--- src/rtl/map_ram_arbiter.sv ---
// map_ram_arbiter: shares the single-port 256x1 map RAM between four requesters.
// Port 0 (map initialiser) has absolute priority. Ports 1-3 share the remaining
// cycles round-robin. Reads come back on a per-port one-hot valid strobe.
module map_ram_arbiter #(
  parameter int AW     = 8,  // {x[3:0], y[3:0]}
  parameter int RD_LAT = 1   // RAM read latency, 1 or 2
) (
  input  logic            clk,
  input  logic            resetn,
  input  logic [3:0]      req,
  input  logic [3:0]      we,
  input  logic [4*AW-1:0] addr,
  input  logic [3:0]      wdata,
  output logic [3:0]      gnt,
  output logic [3:0]      rvalid,
  output logic            rdata,
  output logic [AW-1:0]   ram_addr,
  output logic            ram_data,
  output logic            ram_wren,
  input  logic            ram_q
);

  logic [3:0]    gnt_q, gnt_d;
  logic [AW-1:0] ram_addr_q, ram_addr_d;
  logic          ram_data_q, ram_data_d;
  logic          ram_wren_q, ram_wren_d;
  logic [1:0]    rr_ptr_q, rr_ptr_d;   // next round-robin candidate, always 1..3

  // One-hot mask of reads in flight; the last stage lines up with ram_q.
  logic [3:0]    rd_pipe_q [RD_LAT];

  logic [3:0]    elig;
  logic          win_vld;
  logic [1:0]    win_idx;

  // The port granted this cycle is masked so one request never wins twice.
  assign elig = req & ~gnt_q;

  // Winner: port 0 first, otherwise scan ports 1-3 from rr_ptr with wrap 3->1.
  always_comb begin
    logic [1:0] cand;
    // NOTE: every variable gets a default before any branch, so no latch is inferred.
    win_vld = 1'b0;
    win_idx = 2'd0;
    cand    = rr_ptr_q;
    if (elig[0]) begin
      win_vld = 1'b1;
    end else begin
      for (int i = 0; i < 3; i++) begin
        if (!win_vld && elig[cand]) begin
          win_vld = 1'b1;
          win_idx = cand;
        end
        cand = (cand == 2'd3) ? 2'd1 : cand + 2'd1;
      end
    end
  end

  // Next-state for the grant and the RAM command; address/data hold when idle.
  always_comb begin
    gnt_d      = 4'b0000;
    ram_addr_d = ram_addr_q;
    ram_data_d = ram_data_q;
    ram_wren_d = 1'b0;
    rr_ptr_d   = rr_ptr_q;
    if (win_vld) begin
      gnt_d      = 4'b0001 << win_idx;
      ram_addr_d = addr[win_idx*AW +: AW];
      ram_data_d = wdata[win_idx];
      ram_wren_d = we[win_idx];
      if (win_idx != 2'd0) begin
        rr_ptr_d = (win_idx == 2'd3) ? 2'd1 : win_idx + 2'd1;
      end
    end
  end

  // Grant and RAM command registers.
  always_ff @(posedge clk or negedge resetn) begin
    if (!resetn) begin
      // NOTE: sequential state is assigned with <= so every flop samples pre-edge values.
      gnt_q      <= 4'b0000;
      ram_addr_q <= '0;
      ram_data_q <= 1'b0;
      ram_wren_q <= 1'b0;
      rr_ptr_q   <= 2'd1;
    end else begin
      gnt_q      <= gnt_d;
      ram_addr_q <= ram_addr_d;
      ram_data_q <= ram_data_d;
      ram_wren_q <= ram_wren_d;
      rr_ptr_q   <= rr_ptr_d;
    end
  end

  // Read-return pipeline: a granted read enters here and emerges with ram_q.
  always_ff @(posedge clk or negedge resetn) begin
    if (!resetn) begin
      // NOTE: this small array is reset on purpose, so reads in flight at reset are dropped.
      for (int i = 0; i < RD_LAT; i++) rd_pipe_q[i] <= 4'b0000;
    end else begin
      rd_pipe_q[0] <= ram_wren_q ? 4'b0000 : gnt_q;
      for (int i = 1; i < RD_LAT; i++) rd_pipe_q[i] <= rd_pipe_q[i-1];
    end
  end

  assign gnt      = gnt_q;
  assign ram_addr = ram_addr_q;
  assign ram_data = ram_data_q;
  assign ram_wren = ram_wren_q;
  assign rvalid   = rd_pipe_q[RD_LAT-1];
  assign rdata    = (|rvalid) & ram_q;

endmodule

--- config.mk ---
export PLATFORM = asap7
export DESIGN_NAME = map_ram_arbiter
export DESIGN_NICKNAME = d
export VERILOG_FILES = /design/src/rtl/map_ram_arbiter.sv
export SDC_FILE = /design/constraint.sdc
export NUM_CORES = 1
export LEC_CHECK = 0
export BUFFER_PORTS_ARGS = -buffer_cell BUFx2_ASAP7_75t_R
export CORE_MARGIN = 1
export CORE_UTILIZATION = 30
export CORNER = WC
export CTS_CLUSTER_DIAMETER = 8
export CTS_CLUSTER_SIZE = 40
export DETAILED_ROUTE_END_ITERATION = 8
export GPL_TIMING_DRIVEN = 0
export PLACE_DENSITY = 0.62
export SETUP_SLACK_MARGIN = 10.0
export SYNTH_ARGS = -nofsm -noshare
export SYNTH_HDL_FRONTEND = slang
export SYNTH_SLANG_ARGS = --single-unit
--- constraint.sdc ---
# times in ps, capacitances in fF
create_clock -name clk -period 930 [get_ports clk]
set_clock_uncertainty 5 [all_clocks]
set_input_delay 0 -clock clk [delete_from_list [all_inputs] [get_ports clk]]
set_output_delay 0 -clock clk [all_outputs]
set_load 0.5 [all_outputs]
==> impl_metrics.yaml, run 1 <==
yosys:
  yosys_register_bits: 20
  syn_area_um2: 18.1
  yosysTopAreaCell: "DFFASRHQNx1"
  ys_warn_count: 1
  synthXorXnorAreaFrac_pct: 0
  postSynthCellCount: 130
  yosysTopAreaCellShare_pct: 42.0
  synth_adder_area_share_pct: 0
  synth.distinct_cells: 30
  synth_comb_area_leader: "simple AND/OR/NAND/NOR gates"
  synth_seq_area_share_pct: 42.0
  synth_compound_area_share_pct: 22.6
  avgSynthCellArea_um2: 0.139
  synth_area_leaders: "DFFASRHQNx1 42%, AND2x2 5.8%, AND4x1 5.1%"
  yosys.area_share.simple_pct: 27.1
setup_path:
  ff2ff_path_depth: 8
  arrival_ps: 559
  endpoint_kind: "flip-flop"
  regToRegSetupSlack_ps: 412
  path_class: "reg2reg"
  crit_required_ps: 971
  crit_start: "rr_ptr_q[0]"
  critPathLaunchType: "flip-flop"
  crit_end: "ram_addr[1]"
  crit_fanout: 8
  crit-reg2reg-launch: "rr_ptr_q[0]"
  regToRegEndpoint: "ram_addr[1]"
cts:
  cts_sinks: 20
  root_buffer: "BUFx2"
  clk_pin_slew_worst_paths_ps: 58
  htree_levels: 1
  cts_tree: "built"
  post_cts_resized: 0
  clkLatencyLatePin_ps: 72
  cts_buffer_depth: 2
  cts-buffers-inserted: 3
finish:
  final_common_cell: "BUFx2"
  multi_input_area_um2: 8.98
  layout_common_cells: "96 x BUFx2, 21 x INVx1, 20 x DFFASRHQNx1, 20 x TIEHIx1, 12 x AND2x2"
  drive_gt1_share_pct: 57.0
  nNetsFinal: 290
  nFillCells: 334
  syn_to_final_growth_pct: 51.2
  final_core_util_pct: 46.8
  seqCellArea_um2: 7.58
  fin_cells: 298
  antenna_cells: 0
global_routing:
  grt_util_m4_pct: 3.71
  grt_pass1_vias: 1689
  grt_pass1_wl_um: 748
  top_usage_layer: "M2"
  grt_max_degree: 21
  m2_usage_pct: 12.6
  overflow: 0
  grt_util_m3_pct: 11.2
  gr-usage-all-layers_pct: 6.05
pwr:
  vdd_drop_max_mv: 1.00
  p_sw_mw: 0.0406
  clkPwrFrac_pct: 8.4
  pwr_density_cell_nw_per_um2: 4180
  switching_share_pct: 35.6
  seq_power_share_pct: 31.9
  p_total_mw: 0.114
  p_leak_nw: 263
  internal-power_mw: 0.0732
  comb_power_share_pct: 59.7
die:
  dieArea_um2: 95.2
  core_um2: 58.4
  start_util_pct: 30.9
  die_w_um: 9.76
  die_h_um: 9.76
  rows: 28
  io_pins: 66
place:
  port_buffers: 65
  hpwl_um: 353
  gp_congestion: 0.529
  dp_cells: 270
sta:
  finalCritPeriodShare_pct: 55.7
  hold_viol: 0
  max_slew_margin_pct: 55.4
  setup_viol: 0
  finalMaxSlewViolations: 0
  rsz0062_at_grt: "false"
  setup_tns_ps: 0
  worst_slew_pin_slew_ps: 143
  fmax_mhz: 1930
  min_period_ps: 518
  holdWs_ps: 1.38
routing:
  vias_per_cell: 5.81
  initialDrtViolationCount: 48
  wl_per_cell_um: 1.57
  ant_nets: 0
  vias: 1732
  dr.pass1.iters: 3
  drcViolationCount: 0
  wl_um: 467
worst_hold_path:
  hold_path.class: "in2reg"
outcome:
  outcome: "complete, no violations"
run:
  drv_cap: 0
==> per-stage QoR <==
| stage | setup WS (ps) | cell area (um2) |
|---|---|---|
| 2_1_floorplan | 480 | 18.9 |
| 3_3_place_gp | 449 | 25.3 |
| 3_5_place_dp | 449 | 25.3 |
| 4_1_cts | 413 | 27.3 |
| 5_1_grt | 396 | 27.3 |
| 6_report | 412 | 27.3 |
==> critical path: stages, from the launching register on <==
cell and delay, ps:
DFFASRHQNx1 126, NAND2x1 51, AO21x1 61, AND3x2 74
AND3x1 43, BUFx3 36, AO22x1 39, BUFx2 26
OA22x2 30
==> sequential cells by signal, summed over array words and instances, names as in the netlist <==
register and cells:
rvalid 4, rr_ptr_q 2, ram_data 1, ram_addr 8, gnt 4, ram_wren 1
==> power by group through the flow <==
stage | Clock (mW) | Combinational, mW | Sequential, mW
floorplan | 0 | 0.0471 | 0.0364
global placement | 0 | 0.0637 | 0.0370
detailed placement | 0 | 0.0639 | 0.0370
CTS | 0.00976 | 0.0686 | 0.0364
global route | 0.0101 | 0.0720 | 0.0370
finish | 0.00959 | 0.0681 | 0.0364
==> Yosys cell counts <==
cell,n
INVx1,21
DFFASRHQNx1,20
AND2x2,12
AND4x1,9
NAND2x1,6
OA22x2,6
OR3x1,6
AND4x2,5
AO21x1,5
AO22x1,5
OA21x2,5
AO222x2,4
BUFx2,4
AND3x1,3
AOI21x1,2
OA211x2,2
OR2x2,2
AND3x2,1
AO32x1,1
AOI211x1,1
BUFx3,1
BUFx6f,1
NAND2x2,1
NAND3x1,1
NOR2x1,1
NOR3x1,1
OAI22x1,1
OR3x2,1
OR4x1,1
TIEHIx1,1
==> cell type report <==
cell class / count / area share, %
multi-input combinational: 82 / 32.9
sequential: 20 / 27.8
timing repair buffer: 89 / 23.8
tap: 56 / 5.98
inverter: 21 / 3.37
tie: 20 / 3.21
buffer: 6 / 1.92
clock buffer: 3 / 0.801
clock inverter: 1 / 0.267
==> what timing repair did <==
| action | in CTS | in global routing |
|---|---|---|
| hold buffers | 24 | 0 |
| setup buffers | 0 | 0 |
| hold endpoints to repair | 34 | 0 |
==> layer usage <==
metal,up-vias,wire [um]
M1,669,-
M2,907,168
M3,128,206
M4,28,61
M5,0,29
M6,0,0
M7,-,0
==> logic make-up (layout without fill, tap and decap cells) <==
group / Yosys count / after routing
AOI/OAI and AO/OA: 32 / 32
and+or+nand+nor: 50 / 50
other: 1 / 20
DFF: 20 / 20
buffers and inverters: 27 / 120
==> worst min-delay path by stage <==
stage                  start           to  slack [ps]  cells past startpoint
CTS                   req[0]       gnt[0]           1                      4
finish                req[0]       gnt[0]           1                      4
floorplan             resetn  rr_ptr_q[0]         -48                      0
global route        addr[26]  ram_addr[2]           4                      4
global placement      resetn  ram_addr[0]          25                      1
detailed placement    resetn  ram_addr[0]          24                      1
Power figures use the tool's default switching activity.
==> run 2: changes to the inputs <==
Settings changed: ABC_AREA set to 1, PLACE_DENSITY 0.62 to 0.59.
Clock period 930 ps to 520 ps, I/O delays scaled along.
==> run 2 against run 1 <==
The flow now finishes with violations (negative hold slack); sequential share of layout area is 9.0 points lower; critical path depth rose by 6; design area grew 48%; final cell count grew 49%; synthesized cell count grew 56%; register-to-register slack got worse by 410 ps; worst hold slack worse by 2.8 ps; non-clock buffer count is 64 higher; count of clock-buffer cells in the layout unchanged.
==> impl_metrics.yaml, run 2 <==
global_routing:
  grt_max_degree: 21
  overflow: 0
  grt_pass1_vias: 2296
  gr-usage-all-layers_pct: 6.37
  grt_pass1_wl_um: 1020
finish:
  fin_cells: 443
  syn_to_final_growth_pct: 64.4
  nFillCells: 443
  drive_gt1_share_pct: 52.8
  final_core_util_pct: 50.3
  nNetsFinal: 425
  seqCellArea_um2: 7.58
  antenna_cells: 0
  multi_input_area_um2: 15.4
  final_common_cell: "BUFx2"
  layout_common_cells: "146 x BUFx2, 41 x NAND2x1, 33 x AOI21x1, 25 x INVx1, 24 x NOR2x1"
  largest_reg_flops: 8
yosys:
  yosysTopAreaCellShare_pct: 30.8
  postSynthCellCount: 203
  synth_area_leaders: "DFFASRHQNx1 31%, NAND2x1 17%, AOI21x1 16%"
  synth_seq_area_share_pct: 30.8
  synthArstFlopShare_pct: 100
  synth.distinct_cells: 25
  yosysMostFrequentCell: "NAND2x1"
  syn_area_um2: 24.6
  yosys_register_bits: 20
  avgSynthCellArea_um2: 0.121
  synth_common_cells: "47 x NAND2x1, 33 x AOI21x1, 28 x INVx1"
  yosysTopAreaCell: "DFFASRHQNx1"
  synth_flop_cell: "DFFASRHQNx1"
  ys_warn_count: 1
setup_path:
  path_class: "reg2reg"
  critical_path.cell_chain: "BUFx6f > INVx5 > NAND2x2 > NOR2x1 > NOR2x1 > NAND2x1 > NOR2x1 > NAND3x1 > AOI21x1 > BUFx6f > BUFx12f > AOI21x1 > NOR2x1 > AOI21x1"
  cpMostUsedCell: "NOR2x1"
  crit_required_ps: 558
  crit_path_max_incr_delay_ps: 104
  slowest_stage: "DFFASRHQNx1"
  regToRegSetupSlack_ps: 3
  crit_family: "simple AND/OR/NAND/NOR gates"
  arrival_ps: 555
  path_buf_inv: 4
  crit_fanout: 8
  critPathLaunchType: "flip-flop"
  endpoint_kind: "flip-flop"
cts:
  root_buffer: "BUFx2"
  cts-buffers-inserted: 3
  clk_pin_slew_worst_paths_ps: 61
  htree_levels: 1
  cts_sinks: 20
  cts_buffer_depth: 2
  clkLatencyLatePin_ps: 72
  cts_tree: "built"
sta:
  worst_slew_pin_slew_ps: 138
  fmax_mhz: 1930
  min_period_ps: 517
  setup_viol: 0
  finalCritPeriodShare_pct: 99.4
  max_slew_margin_pct: 56.8
  rsz0062_at_grt: "true"
  holdWs_ps: -1.43
  setup_ws_ps: 3.01
  setup_tns_ps: 0
  hold_viol: 7
  finalMaxSlewViolations: 0
die:
  core_um2: 80.4
  rows: 33
  die_w_um: 11.1
  start_util_pct: 30.6
  die_h_um: 11.1
  dieArea_um2: 122
  io_pins: 66
pwr:
  clkPwrFrac_pct: 4.4
  p_leak_nw: 426
  p_sw_mw: 0.186
  vdd_drop_max_mv: 2.61
  pwr_density_cell_nw_per_um2: 9750
  comb_power_share_pct: 78.8
  seq_power_share_pct: 16.8
  internal-power_mw: 0.207
  switching_share_pct: 47.3
place:
  dp_slack_ps: -66.4
  port_buffers: 65
  dp_cells: 353
  gp_congestion: 0.526
  hpwl_um: 430
run:
  drv_cap: 0
outcome:
  violations: "negative hold slack"
  outcome: "finished with violations"
routing:
  ant_nets: 0
  wl_per_cell_um: 1.41
  vias: 2232
  vias_per_cell: 5.04
  drcViolationCount: 0
  dr.pass1.iters: 2
  wl_um: 623
  initialDrtViolationCount: 16
worst_hold_path:
  hold_path.class: "in2async"
## run 2: layer usage
| metal | vias up | GRT usage, % | wire (um) |
|---|---|---|---|
| M1 | 947 | - | - |
| M2 | 1147 | 12.8 | 232 |
| M3 | 112 | 13.3 | 311 |
| M4 | 26 | 3.12 | 63 |
| M5 | 0 | 1.74 | 16 |
| M6 | 0 | 0 | 0 |
| M7 | - | 0 | 0 |
## run 2: path summary, 6_finish.rpt
kind | from | end | cells past startpoint
max reg2reg | rr_ptr_q[1] | ram_addr[1] | 14
min in group clk | addr[3] | ram_addr[3] | 6
min reg2reg | ram_addr[6] | ram_addr[6] | 2
min | resetn | rvalid[3] | 4
max in group asynchronous | resetn | rr_ptr_q[0] | 4
max | rr_ptr_q[1] | ram_addr[1] | 14
## run 2: metrics by stage
step                instance area [um2]  hold slack, ps  total power [mW]
floorplan                          25.5           -47.8             0.268
global placement                   32.1            25.4             0.311
detailed placement                 32.1            25.5             0.312
CTS                                38.9           0.132             0.374
global route                       40.4         -0.0749             0.412
finish                             40.4           -1.43             0.394
## run 2: what timing repair did
| action | CTS | global route |
|---|---|---|
| hold buffers | 59 | 6 |
| hold endpoints to repair | 31 | 5 |
| resized for setup | 25 | 17 |
| endpoints found under the setup margin | 12 | 11 |
| pin swaps | 12 | 16 |
| cloned | 1 | 1 |
| setup buffers | 14 | 5 |
## run 2: worst register-to-register path, stage by stage (launching register included)
cell,delay (ps)
DFFASRHQNx1,104
BUFx6f,43
INVx5,19
NAND2x2,24
NOR2x1,22
NOR2x1,19
NAND2x1,30
NOR2x1,39
NAND3x1,29
AOI21x1,20
BUFx6f,40
BUFx12f,33
AOI21x1,21
NOR2x1,21
AOI21x1,19
## run 2: area by class of cell
cell class                      instances  share of cell area (%)
Tap cell                               66                    4.76
Clock inverter                          1                   0.180
Multi-Input combinational cell        143                    38.1
Tie cell                               20                    2.16
Clock buffer                            3                   0.541
Buffer                                  8                    3.03
Timing Repair Buffer                  151                    28.7
Sequential cell                        20                    18.8
Inverter                               31                    3.79
## run 2: kinds of logic after synthesis
group	after synthesis	share of synthesized area, %
AND/OR/NAND/NOR	101	39.4
AO/OA/AOI/OAI	41	19.8
other	1	0.178
XOR/XNOR	1	0.712
buffers and inverters	39	9.07
flip-flops	20	30.8
## run 2: power by group through the flow
stage | registers, mW | clock network [mW] | logic [mW]
global placement | 0.0678 | 0 | 0.243
CTS | 0.0664 | 0.0172 | 0.291
finish | 0.0663 | 0.0173 | 0.310
detailed placement | 0.0681 | 0 | 0.244
global route | 0.0672 | 0.0185 | 0.327
floorplan | 0.0666 | 0 | 0.201
==> run 3: changes to the inputs <==
Settings changed: PLACE_DENSITY 0.59 to not set, PLACE_DENSITY_LB_ADDON set to 0.05.
==> run 3 against run 2 <==
The flow still finishes with violations (negative hold slack); largest cell class unchanged; worst hold slack improved by 0.25 ps; global-route usage grew 0.12 points; largest power group unchanged; non-clock buffer count up 6; flip-flop and latch count did not move.
==> impl_metrics.yaml, run 3 (synthesis gave the netlist of run 2 again) <==
outcome:
  outcome: "finished with violations"
  violations: "negative hold slack"
worst_hold_path:
  hold_end: "ram_addr[5]"
  hold_path.class: "in2reg"
  min_path_cells: 6
  worstHoldStart: "addr[13]"
setup_path:
  regToRegEndpoint: "ram_addr[2]"
  crit-reg2reg-launch: "rr_ptr_q[1]"
  crit_fanout: 10
  crit_required_ps: 559
  path_class: "reg2reg"
  regToRegSetupSlack_ps: 8
  ff2ff_path_depth: 14
  endpoint_kind: "flip-flop"
  critPathLaunchType: "flip-flop"
  arrival_ps: 551
routing:
  dr.pass1.iters: 2
  dr_wl_m3_um: 316
  ant_nets: 0
  wl_um: 613
  dr_wl_m4_um: 42
  drt-m2-wl_um: 235
  wl_per_cell_um: 1.37
  vias: 2217
  initialDrtViolationCount: 16
  drcViolationCount: 0
  vias_per_cell: 4.94
cts:
  cts-buffers-inserted: 3
  root_buffer: "BUFx2"
  htree_levels: 1
  cts_sinks: 20
  cts_tree: "built"
  cts_buffer_depth: 2
  clk_pin_slew_worst_paths_ps: 61
  clkLatencyLatePin_ps: 72
die:
  die_w_um: 11.1
  dieArea_um2: 122
  die_h_um: 11.1
  io_pins: 66
  start_util_pct: 30.6
  rows: 33
  core_um2: 80.4
finish:
  drive_gt1_share_pct: 52.5
  layout_common_cells: "154 x BUFx2, 45 x NAND2x1, 33 x AOI21x1, 25 x INVx1, 23 x NOR2x1"
  nFillCells: 505
  final_core_util_pct: 49.9
  seqCellArea_um2: 7.58
  syn_to_final_growth_pct: 63.2
  largest_reg_flops: 8
  multi_input_area_um2: 15.0
  final_common_cell: "BUFx2"
  nNetsFinal: 431
  antenna_cells: 0
pwr:
  switching_share_pct: 47.5
  p_leak_nw: 418
  pwr_density_cell_nw_per_um2: 9540
  vdd_drop_max_mv: 2.52
  internal-power_mw: 0.200
  p_sw_mw: 0.182
  comb_power_share_pct: 78.1
  clkPwrFrac_pct: 4.5
  seq_power_share_pct: 17.3
  p_total_mw: 0.383
global_routing:
  gr-usage-all-layers_pct: 6.49
  grt_pass1_vias: 2329
  grt_pass1_wl_um: 1030
  grt_max_degree: 21
  overflow: 0
sta:
  min_period_ps: 512
  finalMaxSlewViolations: 0
  worst_slew_pin_slew_ps: 144
  max_slew_margin_pct: 54.9
  setup_ws_ps: 7.79
  hold_viol: 1
  setup_viol: 0
  holdWs_ps: -1.17
  finalCritPeriodShare_pct: 98.5
  rsz0062_at_grt: "true"
  fmax_mhz: 1950
place:
  dp_slack_ps: -69.9
  hpwl_um: 452
  gp_congestion: 0.511
  port_buffers: 65
run:
  drv_cap: 0
## run 3: changes by cell type in the layout (fill, tap and decap cells not counted), sizes merged
cell | previous run | this run
BUF | 162 | 168
## run 3: how the worst max path moves through the flow
stage,start,to,slack [ps],depth (start not counted)
floorplan,rr_ptr_q[1],ram_addr[0],-13,13
global placement,rr_ptr_q[1],ram_addr[5],-67,13
detailed placement,rr_ptr_q[1],ram_data,-70,13
CTS,rr_ptr_q[1],ram_addr[0],-1,14
global route,rr_ptr_q[1],ram_addr[0],-16,14
finish,rr_ptr_q[1],ram_addr[2],8,14
## run 3: worst max-delay path, cell delays in order (launching register included)
cell,delay (ps)
DFFASRHQNx1,104
BUFx6f,43
INVx5,17
NAND2x2,23
NOR2x1,21
NOR2x1,19
NAND2x1,30
NOR2x1,39
NAND3x1,30
AOI21x1,21
BUFx6f,35
BUFx12f,32
AOI21x1,21
NOR2x1,21
AOI21x1,18
## run 3: routing by layer
layer / global-route usage, % / share of wire, % / up-vias
M1: - / - / 960
M2: 12.7 / 38 / 1142
M3: 14.3 / 52 / 86
M4: 2.63 / 6.9 / 29
M5: 1.81 / 3.1 / 0
M6: 0 / 0 / 0
M7: 0 / 0 / -
## run 3: final cells by class
| cell class | count | area share (%) |
|---|---|---|
| multi-input cells | 143 | 37.5 |
| repair buffers | 157 | 29.0 |
| flip-flops and latches | 20 | 18.9 |
| well taps | 66 | 4.80 |
| inverters | 31 | 3.78 |
| plain buffers | 8 | 3.12 |
| tie cells | 20 | 2.18 |
| clock buffers | 3 | 0.545 |
| clock inverters | 1 | 0.182 |
## run 3: stage by stage
stage	area [um2]	cells	setup TNS, ps
6_report	40.1	449	0
2_1_floorplan	25.5	222	-92.0
3_3_place_gp	32.1	353	-594
4_1_cts	38.7	435	-5.79
5_1_grt	40.1	449	-117
3_5_place_dp	32.1	353	-625
## run 3: power groups by stage
stage / logic [mW] / clock network, mW / registers (mW)
floorplan: 0.201 / 0 / 0.0666
global placement: 0.246 / 0 / 0.0678
detailed placement: 0.247 / 0 / 0.0681
CTS: 0.278 / 0.0180 / 0.0666
global route: 0.318 / 0.0190 / 0.0676
finish: 0.299 / 0.0173 / 0.0664
## run 3: timing repair
action | CTS | global route
endpoints found under the hold margin | 31 | 2
setup buffers | 11 | 11
pin swaps | 9 | 7
resized for setup | 21 | 12
endpoints found under the setup margin | 13 | 11
hold buffers | 67 | 2
cloned | 0 | 1
